### src/rtl/recirc_oeo_fifo_pkg.sv
// Shared types for the O-E-O recirculation buffer: packet format, request/grant types,
// port count and default depth.
package recirc_oeo_fifo_pkg;

  localparam int OEO_PORTS         = 4;
  localparam int OEO_PORT_W        = $clog2(OEO_PORTS);
  localparam int OEO_DATA_W        = 32;
  localparam int OEO_TS_W          = 16;
  localparam int OEO_DEPTH_DEFAULT = 16;

  typedef struct packed {
    logic                  valid;
    logic [OEO_PORT_W-1:0] source;
    logic [OEO_PORT_W-1:0] dest;
    logic [OEO_DATA_W-1:0] data;
    logic [OEO_TS_W-1:0]   timestamp;
  } packet_t;

  typedef logic [OEO_PORTS-1:0] req_t;
  typedef logic                 grant_t;

  function automatic req_t dest_onehot(input logic [OEO_PORT_W-1:0] dest);
    return req_t'(1) << dest;
  endfunction

endpackage

### src/rtl/recirc_oeo_fifo_ram.sv
// Packet storage for the recirculation buffer: one write port, one asynchronous read port.
// Storage is deliberately not reset; occupancy is tracked by the controller.
module recirc_fifo_ram
  import recirc_oeo_fifo_pkg::*;
#(
  parameter  int DEPTH = OEO_DEPTH_DEFAULT,
  localparam int AW    = $clog2(DEPTH)
) (
  input  logic          i_clk,
  input  logic          i_we,
  input  logic [AW-1:0] i_waddr,
  input  packet_t       i_wdata,
  input  logic [AW-1:0] i_raddr,
  output packet_t       o_rdata
);

  packet_t r_mem [DEPTH];

  always_ff @(posedge i_clk) begin
    if (i_we) r_mem[i_waddr] <= i_wdata;
  end

  assign o_rdata = r_mem[i_raddr];

endmodule

### src/rtl/recirc_oeo_fifo.sv
// O-E-O recirculation buffer: stores packets diverted out of the switch and re-injects the head
// on allocator grant. Optional statistics (hwm, drop_cnt, bad_grant_cnt) enabled by OEO_STATS_EN.
module recirc_oeo_fifo
  import recirc_oeo_fifo_pkg::*;
#(
  parameter  int DEPTH     = OEO_DEPTH_DEFAULT,
  parameter  int NF_THRESH = DEPTH - 2,
  localparam int AW        = $clog2(DEPTH),
  localparam int CW        = AW + 1
) (
  input  logic    i_clk,
  input  logic    i_rst,
  input  packet_t i_din,
  input  grant_t  i_grant,
  output packet_t o_dout,
  output req_t    o_req,
  output logic    o_full,
  output logic    o_nearly_full
`ifdef OEO_STATS_EN
  ,
  output logic [CW-1:0] o_hwm,
  output logic [15:0]   o_drop_cnt,
  output logic [15:0]   o_bad_grant_cnt
`endif
);

  logic [AW-1:0] r_wr_ptr;
  logic [AW-1:0] r_rd_ptr;
  logic [CW-1:0] r_count;
  logic          r_full;
  logic          r_nearly_full;
  packet_t       r_dout;

  logic          w_empty;
  logic          w_push;
  logic          w_pop;
  logic [CW-1:0] w_count_nxt;
  packet_t       w_head;

  recirc_fifo_ram #(.DEPTH(DEPTH)) u_ram (
    .i_clk   (i_clk),
    .i_we    (w_push),
    .i_waddr (r_wr_ptr),
    .i_wdata (i_din),
    .i_raddr (r_rd_ptr),
    .o_rdata (w_head)
  );

  // Push/pop qualify on registered state only; a pop never frees room for a same-cycle push.
  assign w_empty     = (r_count == '0);
  assign w_push      = i_din.valid && !r_full;
  assign w_pop       = i_grant && !w_empty;
  assign w_count_nxt = r_count + CW'(w_push) - CW'(w_pop);

  always_ff @(posedge i_clk) begin
    if (i_rst) begin
      r_wr_ptr      <= '0;
      r_rd_ptr      <= '0;
      r_count       <= '0;
      r_full        <= 1'b0;
      r_nearly_full <= 1'b0;
      r_dout        <= '0;
    end else begin
      if (w_push) r_wr_ptr <= r_wr_ptr + AW'(1);
      if (w_pop) begin
        r_rd_ptr     <= r_rd_ptr + AW'(1);
        r_dout       <= w_head;
        r_dout.valid <= 1'b1;
      end else begin
        r_dout.valid <= 1'b0;
      end
      r_count       <= w_count_nxt;
      r_full        <= (w_count_nxt == CW'(DEPTH));
      r_nearly_full <= (w_count_nxt >= CW'(NF_THRESH));
    end
  end

  assign o_req         = w_empty ? '0 : dest_onehot(w_head.dest);
  assign o_dout        = r_dout;
  assign o_full        = r_full;
  assign o_nearly_full = r_nearly_full;

`ifdef OEO_STATS_EN
  logic [CW-1:0] r_hwm;
  logic [15:0]   r_drop_cnt;
  logic [15:0]   r_bad_grant_cnt;

  always_ff @(posedge i_clk) begin
    if (i_rst) begin
      r_hwm           <= '0;
      r_drop_cnt      <= '0;
      r_bad_grant_cnt <= '0;
    end else begin
      if (w_count_nxt > r_hwm) r_hwm <= w_count_nxt;
      if (i_din.valid && r_full && (r_drop_cnt != 16'hFFFF))
        r_drop_cnt <= r_drop_cnt + 16'd1;
      if (i_grant && w_empty && (r_bad_grant_cnt != 16'hFFFF))
        r_bad_grant_cnt <= r_bad_grant_cnt + 16'd1;
    end
  end

  assign o_hwm           = r_hwm;
  assign o_drop_cnt      = r_drop_cnt;
  assign o_bad_grant_cnt = r_bad_grant_cnt;
`endif

endmodule

### config.mk
export PLATFORM = asap7
export DESIGN_NAME = recirc_oeo_fifo
export DESIGN_NICKNAME = d
export VERILOG_FILES = /design/src/rtl/recirc_oeo_fifo_pkg.sv /design/src/rtl/recirc_oeo_fifo_ram.sv /design/src/rtl/recirc_oeo_fifo.sv
export SDC_FILE = /design/constraint.sdc
export NUM_CORES = 1
export LEC_CHECK = 0
export ABC_AREA = 1
export BUFFER_PORTS_ARGS = -buffer_cell BUFx2_ASAP7_75t_R
export CAP_MARGIN = 20
export CORE_ASPECT_RATIO = 0.6
export CORE_MARGIN = 1.5
export CORE_UTILIZATION = 57
export CORNER = BC
export DETAILED_ROUTE_END_ITERATION = 12
export GPL_TIMING_DRIVEN = 0
export PLACE_DENSITY = 0.79
export SETUP_SLACK_MARGIN = 15.0
export SYNTH_ARGS = -nofsm -noshare
export SYNTH_HDL_FRONTEND = slang
export SYNTH_SLANG_ARGS = --single-unit
### constraint.sdc
# times in ps, capacitances in fF
create_clock -name i_clk -period 275 [get_ports i_clk]
set_input_delay 13.75 -clock i_clk [delete_from_list [all_inputs] [get_ports i_clk]]
set_output_delay 13.75 -clock i_clk [all_outputs]
set_load 5 [all_outputs]
==> flow_summary.toml, run 1 <==
[setup_path]
critPathCapture = "o_req[3]"
worstReg2RegStart = "o_full$_SDFF_PP0_"
worstSetupPathType = "reg -> out"
worstPathArrival_ps = 276
r2r_cells = 8
required_ps = 261
reg2reg_slack_ps = 10
critPathMaxFanout = 10
startpoint_type = "flop"
end_kind = "output pin"
rr_endpoint = "u_ram.r_mem[15][51]$_DFFE_PP_"

[clocking]
clk_latency_ps = 77
cts_buffers = 42
cts.root.buffer_cell = "BUFx16f"
cts_tree = "built"
clockBufferDepth = 3
path_clk_slew_ps = 21
htree_levels = 2
clock_sink_count = 904

[drt]
viasPerCell = 8.59
drtAntennaViolNets = 0
wl_per_cell_um = 3.42
drtIter0Drc = 874
drc = 0
totalWireLength_um = 19100
dr.pass1.iters = 4
vias = 47800

[run_status]
status = "finished with violations"
violations = "negative setup slack"

[flow_run]
maxCapViolations = 0

[sta]
rsz0062_at_grt = "true"
fin_crit_sh_pct = 105
maxSlewViolCount = 0
hold_viol = 0
maxSlewHeadroom_pct = 74.3
setup_viol = 4
fin_ws_ps = -14.6
finalCriticalPeriod_ps = 290
fmax_mhz = 3450
fin_skew_ps = 10.6
tightest_slew_ps = 82.2

[place]
place.gp.congestion = 0.641
dpl.hpwl_um = 13300
place_area_um2 = 638
io_buffers = 113

[pwr]
power.total_uw = 17500
clockPowerShare_pct = 24.5
p_sw_share_pct = 33.2
p_switching_uw = 5800
leakagePower_uw = 0.495
ir_worst_vdd_mv = 12.6
pwr-share-comb_pct = 36.3
seq_power_share_pct = 39.2
power_per_cell_area_nw_per_um2 = 25400
internal_power_uw = 11700

[finish]
design_area_um2 = 687
seqCellArea_um2 = 264
fillers = 5507
insertedDiodeCount = 0
multi_input_area_um2 = 310
nNetsFinal = 5362
drive_above_1_share_pct = 40.6
syn_to_final_growth_pct = 10.3

[synthesis]
syn_inst = 4840
syn-num-nets = 4897
ys_seq_area_share_pct = 42.3
synth-async-reset-ratio_pct = 0
synth_warnings = 1
synthDistinctLibCells = 27
synth_area_um2 = 623
synth.avg_cell_area_um2 = 0.129
ys_ff_latch = 904
yosys_most_used_dff = "DFFHQNx1"

[die]
start_util_pct = 57.6
rows = 94
io_pins = 115
fp.dieH_um = 28.6
core_area_um2 = 1080
dieWidth_um = 45.7
die-area_um2 = 1310

[global_routing]
grt_max_degree = 29
grt_pass1_wl_um = 26300
track_usage_pct = 16.8
overflow = 0
first_global_vias = 39800

[min_path]
min_path_type = "in -> reg"
==> power groups by stage <==
stage | sequential, µW | combinational [µW] | clock [µW]
2_1_floorplan | 6980 | 4860 | 0
3_3_place_gp | 7030 | 5880 | 0
3_5_place_dp | 7040 | 5920 | 0
4_1_cts | 6860 | 6210 | 4230
5_1_grt | 6880 | 6500 | 4370
6_report | 6850 | 6350 | 4280
==> repair_timing <==
item                       in CTS  in global routing
hold endpoints to repair      887                  1
resized for setup              65                  3
pin swaps                      12                 16
setup endpoints to repair       8                  7
gates cloned                    2                  0
hold buffers                  274                  1
setup buffers                  26                  5
==> per-stage QoR <==
stage	cells	utilization, %	setup slack [ps]	hold slack [ps]	TNS (ps)
after floorplan	4840	-	11.3	19.3	0
after global placement	5189	59.0	-24.9	36.3	-66.1
after detailed placement	5189	59.0	-27.0	36.3	-75.5
after CTS	5564	63.5	-15.6	0.108	-59.2
after global routing	5570	63.5	-22.9	5.40	-82.4
final	5570	63.5	-14.6	5.76	-53.2
==> Yosys cell counts (5+ instances only) <==
| master | instances | area share, % |
|---|---|---|
| OA21x2 | 925 | 15 |
| AND2x2 | 157 | 2.2 |
| BUFx6f | 50 | 1.2 |
| AO21x2 | 130 | 2.1 |
| NAND2x2 | 18 | 0.42 |
| OAI21x1 | 70 | 1.3 |
| NAND2x1 | 896 | 13 |
| INVx1 | 292 | 2.1 |
| DFFHQNx1 | 904 | 42 |
| BUFx3 | 85 | 1.2 |
| AO21x1 | 543 | 7.6 |
| BUFx2 | 267 | 3.1 |
| NOR2x1 | 200 | 2.8 |
| BUFx12f | 6 | 0.25 |
| BUFx5 | 5 | 0.094 |
| AOI21x1 | 268 | 5.0 |
==> routing by layer <==
layer	GRT usage (%)	part of all wire (%)	wire, µm
M7	0	0	0
M6	0	0.31	60
M5	2.43	2.3	446
M4	9.13	21	3980
M3	29.4	41	7850
M2	41.9	35	6710
==> how the worst min path moves through the flow <==
stage          startpoint                       endpoint  slack, ps  cells after the start
2_1_floorplan   i_din[30]   u_ram.r_mem[0][30]$_DFFE_PP_         19                      1
3_3_place_gp    i_din[38]  u_ram.r_mem[14][38]$_DFFE_PP_         36                      2
3_5_place_dp    i_din[20]  u_ram.r_mem[14][20]$_DFFE_PP_         36                      2
4_1_cts         i_din[16]  u_ram.r_mem[15][16]$_DFFE_PP_        0.1                      6
5_1_grt         i_din[16]  u_ram.r_mem[15][16]$_DFFE_PP_          5                      6
6_report        i_din[16]  u_ram.r_mem[15][16]$_DFFE_PP_          6                      6
==> kinds of logic after synthesis <==
family	share of synthesized area, %
adder cells (fa/ha/maj)	0.0328
AO/OA/AOI/OAI	31.3
flip-flops	42.3
XOR/XNOR	0.129
buffers and inverters	7.97
AND/OR/NAND/NOR	18.2
==> critical path, stage by stage (launching register included) <==
cell,delay [ps]
DFFHQNx1,49
BUFx3,20
BUFx3,21
AOI21x1,15
AOI21x1,12
NAND2x1,17
INVx1,9
NOR2x1,12
OAI21x1,14
NOR2x1,10
BUFx3,18
==> state kept, by name (all words and copies together), names as in the netlist, named ones only <==
name           cells
o_full             1
o_dout            53
r_rd_ptr           4
r_count            5
r_wr_ptr           4
u_ram.r_mem      832
o_nearly_full      1
==> layout by cell type (no fill, tap or decap), drive strengths merged <==
| master | count |
|---|---|
| OA21 | 925 |
| NOR2 | 204 |
| OR3 | 1 |
| CKINVDC | 1 |
| DFFHQN | 904 |
| INV | 299 |
| XOR2 | 4 |
| OA211 | 2 |
| BUF | 904 |
| AND3 | 3 |
| NAND2 | 914 |
| AOI21 | 268 |
| FA | 1 |
| OAI21 | 70 |
| XNOR2 | 1 |
| AND2 | 158 |
| AO21 | 673 |
| NAND3 | 2 |
==> layout make-up <==
cell class	count	share of cell area [%]
clock inverters	7	0.110
well taps	236	1.00
multi-input cells	3226	45.1
repair buffers	421	4.54
plain buffers	417	5.65
flip-flops and latches	904	38.4
clock buffers	66	3.35
inverters	293	1.88
No activity file was read; power rests on OpenSTA's default activity.
==> run 2: changes to the inputs <==
==> constraint.sdc (replaced) <==
# times in ps, capacitances in fF
create_clock -name i_clk -period 240 [get_ports i_clk]
set_input_delay 12 -clock i_clk [delete_from_list [all_inputs] [get_ports i_clk]]
set_output_delay 12 -clock i_clk [all_outputs]
set_load 5 [all_outputs]
==> run 2 against run 1 <==
- the run still ends with negative setup slack unresolved
- critical path depth unchanged
- worst hold slack worse by 3.6 ps
- die area unchanged
- largest cell class unchanged
- critical path type unchanged
==> flow_summary.toml, run 2 (synthesis results as in run 1) <==
[run_status]
status = "finished with violations"
violations = "negative setup slack"

[die]
start_util_pct = 57.6
die-area_um2 = 1310
io_pins = 115
rows = 94
dieWidth_um = 45.7
core_area_um2 = 1080
fp.dieH_um = 28.6

[setup_path]
cp_slowest_cell = "DFFHQNx1"
cpPeakStageDelay_ps = 47
critPathMaxFanout = 8
required_ps = 228
worstSetupPathType = "reg -> out"
end_kind = "output pin"
crit_family = "buffers and inverters"
cp_num_buf_inv = 4
cpMostUsedCell = "OAI21x1"
path_cells = "BUFx6f, BUFx12f, NOR2x2, OAI21x1, INVx1, OAI21x1, NOR2x1, OAI21x1, NOR2x1, BUFx3"
worstPathArrival_ps = 269
startpoint_type = "flop"

[place]
io_buffers = 113
place.gp.congestion = 0.638
place_area_um2 = 638
dpl.hpwl_um = 13300

[min_path]
min_path_type = "in -> reg"

[pwr]
ir_worst_vdd_mv = 17.5
p_sw_share_pct = 32.9
leakagePower_uw = 0.515
pwr-share-comb_pct = 37.2
power_per_cell_area_nw_per_um2 = 29400
internal_power_uw = 13800
p_switching_uw = 6780
power.total_uw = 20600
clockPowerShare_pct = 24.7
seq_power_share_pct = 38.1

[finish]
fillers = 5346
regMostFlops = "u_ram.r_mem"
design_area_um2 = 699
insertedDiodeCount = 0
final_cell_mix = "OA21x2, DFFHQNx1, NAND2x1"
largest_register_ffs = 832
drive_above_1_share_pct = 41.2
nNetsFinal = 5395
syn_to_final_growth_pct = 12.3
layout_commonest_cell = "OA21x2"

[sta]
fin_skew_ps = 12.2
fin_crit_sh_pct = 117
maxSlewViolCount = 0
finalCriticalPeriod_ps = 281
setup_viol = 14
rsz0062_at_grt = "true"
hold_viol = 0
fin_ws_ps = -40.7
tightest_slew_ps = 80.5
maxSlewHeadroom_pct = 74.9
fmax_mhz = 3560

[clocking]
cts.root.buffer_cell = "BUFx16f"
cts_buffers = 42
clock_sink_count = 904
cts_tree = "built"
htree_levels = 2
path_clk_slew_ps = 19
clk_latency_ps = 78
clockBufferDepth = 3

[drt]
totalWireLength_um = 19400
drtAntennaViolNets = 0
drc = 0
vias = 48300
drtIter0Drc = 934
wl_per_cell_um = 3.46
viasPerCell = 8.62
dr.pass1.iters = 4

[global_routing]
first_global_vias = 39800
grt_max_degree = 28
overflow = 0
track_usage_pct = 16.8
grt_pass1_wl_um = 26400

[flow_run]
maxCapViolations = 0
-- run 2: cell types whose count changed in the layout (fill, tap and decap cells not counted), sizes merged --
cell and delta:
INV -1, BUF +39, CKINVDC -1
-- run 2: path summary, 6_finish.rpt --
path                            slack, ps                       end                startpoint  cells after the start
worst max-delay path                  -41                  o_req[3]                      flop                     10
worst min-delay path                    2    o_dout[6]$_SDFFE_PP0P_                     i_rst                      5
worst max register to register        -12  o_nearly_full$_SDFF_PP0_     r_count[4]$_SDFF_PP0_                     12
worst min register to register         44                      flop  r_rd_ptr[2]$_SDFFE_PP0P_                      1
-- run 2: power groups by stage --
stage / clock network [µW] / registers [µW] / logic, µW
floorplan: 0 / 8000 / 5560
global placement: 0 / 8060 / 6730
detailed placement: 0 / 8060 / 6780
CTS: 5030 / 7850 / 7160
global route: 5190 / 7870 / 7840
finish: 5090 / 7850 / 7660
-- run 2: metrics by stage --
step	hold WS (ps)	utilization [%]	TNS, ps	std cells	worst slack [ps]
final	2.21	64.7	-201	5607	-40.7
after global routing	3.41	64.7	-322	5607	-47.4
after CTS	0.389	63.6	-180	5558	-40.7
after detailed placement	34.6	59.0	-325	5189	-61.6
after global placement	34.6	59.0	-362	5189	-60.6
after floorplan	17.6	-	-63.1	4840	-23.3
-- run 2: routing by layer --
layer | track usage [%] | wire length, µm | vias to the layer above
M6 | 0.356 | 54 | 6
M3 | 29.9 | 8030 | 4899
M7 | 0 | 6 | -
M1 | - | - | 16800
M4 | 9.67 | 4220 | 468
M2 | 41.2 | 6670 | 26100
M5 | 2.12 | 420 | 40
-- run 2: layout make-up --
| cell class | instances | area, µm² | share of cell area [%] |
|---|---|---|---|
| Multi-Input combinational cell | 3226 | 311 | 44.5 |
| Sequential cell | 904 | 264 | 37.7 |
| Buffer | 415 | 43.1 | 6.17 |
| Timing Repair Buffer | 456 | 37.1 | 5.31 |
| Clock buffer | 72 | 24.4 | 3.48 |
| Inverter | 293 | 12.9 | 1.84 |
| Tap cell | 236 | 6.88 | 0.984 |
| Clock inverter | 5 | 0.423 | 0.0605 |
-- run 2: repair_timing --
item	4_1_cts	5_1_grt
cloned	1	10
gates resized for setup	108	165
pin swaps	22	102
setup endpoints to repair	510	318
hold endpoints to repair	887	0
setup buffers	42	41
hold buffers	250	0
-- run 2: tightest hold or removal path: stages --
cell and delay (ps):
BUFx2 11, BUFx2 18, BUFx2 26, AO21x1 15, AOI21x1 5
==> run 3: changes to the inputs <==
--- a/config.mk
+++ b/config.mk
@@ -8,13 +8,15 @@
 export ABC_AREA = 1
 export BUFFER_PORTS_ARGS = -buffer_cell BUFx2_ASAP7_75t_R
 export CAP_MARGIN = 20
+export CELL_PAD_IN_SITES_DETAIL_PLACEMENT = 0
+export CELL_PAD_IN_SITES_GLOBAL_PLACEMENT = 1
 export CORE_ASPECT_RATIO = 0.6
 export CORE_MARGIN = 1.5
-export CORE_UTILIZATION = 57
+export CORE_UTILIZATION = 50
 export CORNER = BC
 export DETAILED_ROUTE_END_ITERATION = 12
 export GPL_TIMING_DRIVEN = 0
-export PLACE_DENSITY = 0.79
+export PLACE_DENSITY_LB_ADDON = 0.1
 export SETUP_SLACK_MARGIN = 15.0
 export SYNTH_ARGS = -nofsm -noshare
 export SYNTH_HDL_FRONTEND = slang
==> constraint.sdc (replaced) <==
# times in ps, capacitances in fF
create_clock -name i_clk -period 271 [get_ports i_clk]
set_input_delay 13.55 -clock i_clk [delete_from_list [all_inputs] [get_ports i_clk]]
set_output_delay 13.55 -clock i_clk [all_outputs]
set_load 5 [all_outputs]
==> run 3 against run 2 <==
- the flow still finishes with violations (negative setup slack)
- non-clock buffer count shrank 17
- via count is essentially flat
- first-iteration DRC count shrank 13%
- worst hold slack gained 4.0 ps
- global-route usage shrank 0.76 points
- worst setup slack gained 27 ps
- die area grew 13%
- sequential share of layout area grew 0.48 points
- clock power shrank 9.6%
- critical path depth shrank 1
- sequential power shrank 11%
==> flow_summary.toml, run 3 (synthesis results as in run 1) <==
[setup_path]
startpoint_type = "flop"
worstPathArrival_ps = 271
worstSetupPathType = "reg -> out"
cpMostUsedCell = "NOR2x1"
required_ps = 257
r2r_cells = 8
worstReg2RegStart = "o_full$_SDFF_PP0_"
path_cells = "BUFx4f, AO21x1, NOR2x1, OAI21x1, NOR2x1, NOR2x2, BUFx6f, NOR2x1, BUFx3"
cp_slowest_cell = "DFFHQNx2"
cpPeakStageDelay_ps = 52
critPathMaxFanout = 10
critPathCapture = "o_req[3]"
end_kind = "output pin"
reg2reg_slack_ps = 16
rr_endpoint = "u_ram.r_mem[15][0]$_DFFE_PP_"

[finish]
layout_commonest_cell = "OA21x2"
fillers = 6758
stdcell_count = 5606
nNetsFinal = 5380
regMostFlops = "u_ram.r_mem"
insertedDiodeCount = 0
final_cell_mix = "OA21x2, DFFHQNx1, NAND2x1"
drive_above_1_share_pct = 40.8
syn_to_final_growth_pct = 10.9
largest_register_ffs = 832
post-route-util_pct = 56.2

[place]
dpl.cell_count = 5204
place.gp.congestion = 0.623
dpl.hpwl_um = 14400
io_buffers = 113

[sta]
fin_skew_ps = 9.03
maxSlewViolCount = 0
fmax_mhz = 3520
hold_viol = 0
tightest_slew_ps = 86.2
maxSlewHeadroom_pct = 73.1
finalCriticalPeriod_ps = 284
rsz0062_at_grt = "true"
fin_ws_ps = -13.3
setup_viol = 4
fin_crit_sh_pct = 105
holdWs_ps = 6.23

[die]
fp.dieH_um = 30.3
start_util_pct = 50.7
core_area_um2 = 1230
io_pins = 115
rows = 100
dieWidth_um = 48.6
die-area_um2 = 1470

[pwr]
clockPowerShare_pct = 25.5
seq_power_share_pct = 38.6
power.total_uw = 18000
leakagePower_uw = 0.498
internal_power_uw = 12100
power_per_cell_area_nw_per_um2 = 26100
p_switching_uw = 5960
p_sw_share_pct = 33.1
ir_worst_vdd_mv = 9.96
pwr-share-comb_pct = 35.9

[drt]
drtIter0Drc = 810
viasPerCell = 8.63
dr.pass1.iters = 6
wl_per_cell_um = 3.67
totalWireLength_um = 20600
drtAntennaViolNets = 0
vias = 48400
drc = 0

[clocking]
path_clk_slew_ps = 26
clk_latency_ps = 75
clockBufferDepth = 3
cts_tree = "built"
cts_buffers = 44
clock_sink_count = 904
cts.root.buffer_cell = "BUFx16f"
htree_levels = 2

[run_status]
status = "finished with violations"
violations = "negative setup slack"

[global_routing]
first_global_vias = 38700
track_usage_pct = 16.1
overflow = 0
grt_max_degree = 28
grt_pass1_wl_um = 27900

[min_path]
min_path_type = "in -> reg"

[flow_run]
maxCapViolations = 0
==> run 3: cell count changes in the layout (fill, tap and decap cells not counted), sizes merged <==
cell	change
BUF	-18
CKINVDC	+1
INV	+1
==> run 3: layer usage <==
layer | routed length [µm] | track usage, %
M2 | 8450 | 42.8
M3 | 8550 | 28.1
M4 | 3250 | 6.75
M5 | 309 | 1.71
M6 | 16 | 0.0570
M7 | 0 | 0
==> run 3: what timing repair did <==
action,4_1_cts,5_1_grt
cloned,0,0
resized for setup,60,9
pin swaps,8,12
endpoints found under the hold margin,887,0
endpoints found under the setup margin,15,104
setup buffers,29,19
hold buffers,276,0
==> run 3: worst max-delay path, delay by kind of cell, from the launching register on <==
| kind | cells | cell delay (ps) |
|---|---|---|
| AO/OA/AOI/OAI | 2 | 33 |
| buffers and inverters | 3 | 62 |
| flip-flops | 1 | 52 |
| AND/OR/NAND/NOR | 4 | 46 |
==> run 3: metrics by stage <==
step | setup TNS [ps] | worst slack [ps] | area [µm²]
4_1_cts | -67.3 | -17.2 | 689
2_1_floorplan | 0 | 7.30 | 623
5_1_grt | -84.8 | -23.6 | 691
6_report | -45.5 | -13.3 | 691
3_5_place_dp | -149 | -44.3 | 638
3_3_place_gp | -133 | -41.1 | 638
==> run 3: how the worst min path moves through the flow <==
stage	slack (ps)	endpoint	cells after the start	from
floorplan	19	u_ram.r_mem[0][30]$_DFFE_PP_	1	i_din[30]
global placement	36	u_ram.r_mem[13][29]$_DFFE_PP_	2	i_din[29]
detailed placement	36	u_ram.r_mem[13][29]$_DFFE_PP_	2	i_din[29]
CTS	0.04	u_ram.r_mem[13][6]$_DFFE_PP_	6	i_din[6]
global route	2	u_ram.r_mem[14][10]$_DFFE_PP_	6	i_din[10]
finish	6	u_ram.r_mem[13][13]$_DFFE_PP_	6	i_din[13]
==> run 3: cell type report <==
type / count / area (µm²) / share of cell area [%]
Sequential cell: 904 / 264 / 38.2
Clock buffer: 71 / 24.6 / 3.57
Clock inverter: 7 / 0.846 / 0.122
Tap cell: 251 / 7.32 / 1.06
Inverter: 293 / 12.9 / 1.87
Timing Repair Buffer: 437 / 32.8 / 4.75
Multi-Input combinational cell: 3226 / 310 / 44.8
Buffer: 417 / 38.7 / 5.61
==> run 3: power groups by stage <==
stage,clock network (µW),registers [µW],logic [µW]
CTS,4570,6960,6350
detailed placement,0,7140,6060
finish,4600,6950,6470
global route,4710,6980,6670
floorplan,0,7080,4930
global placement,0,7140,6050
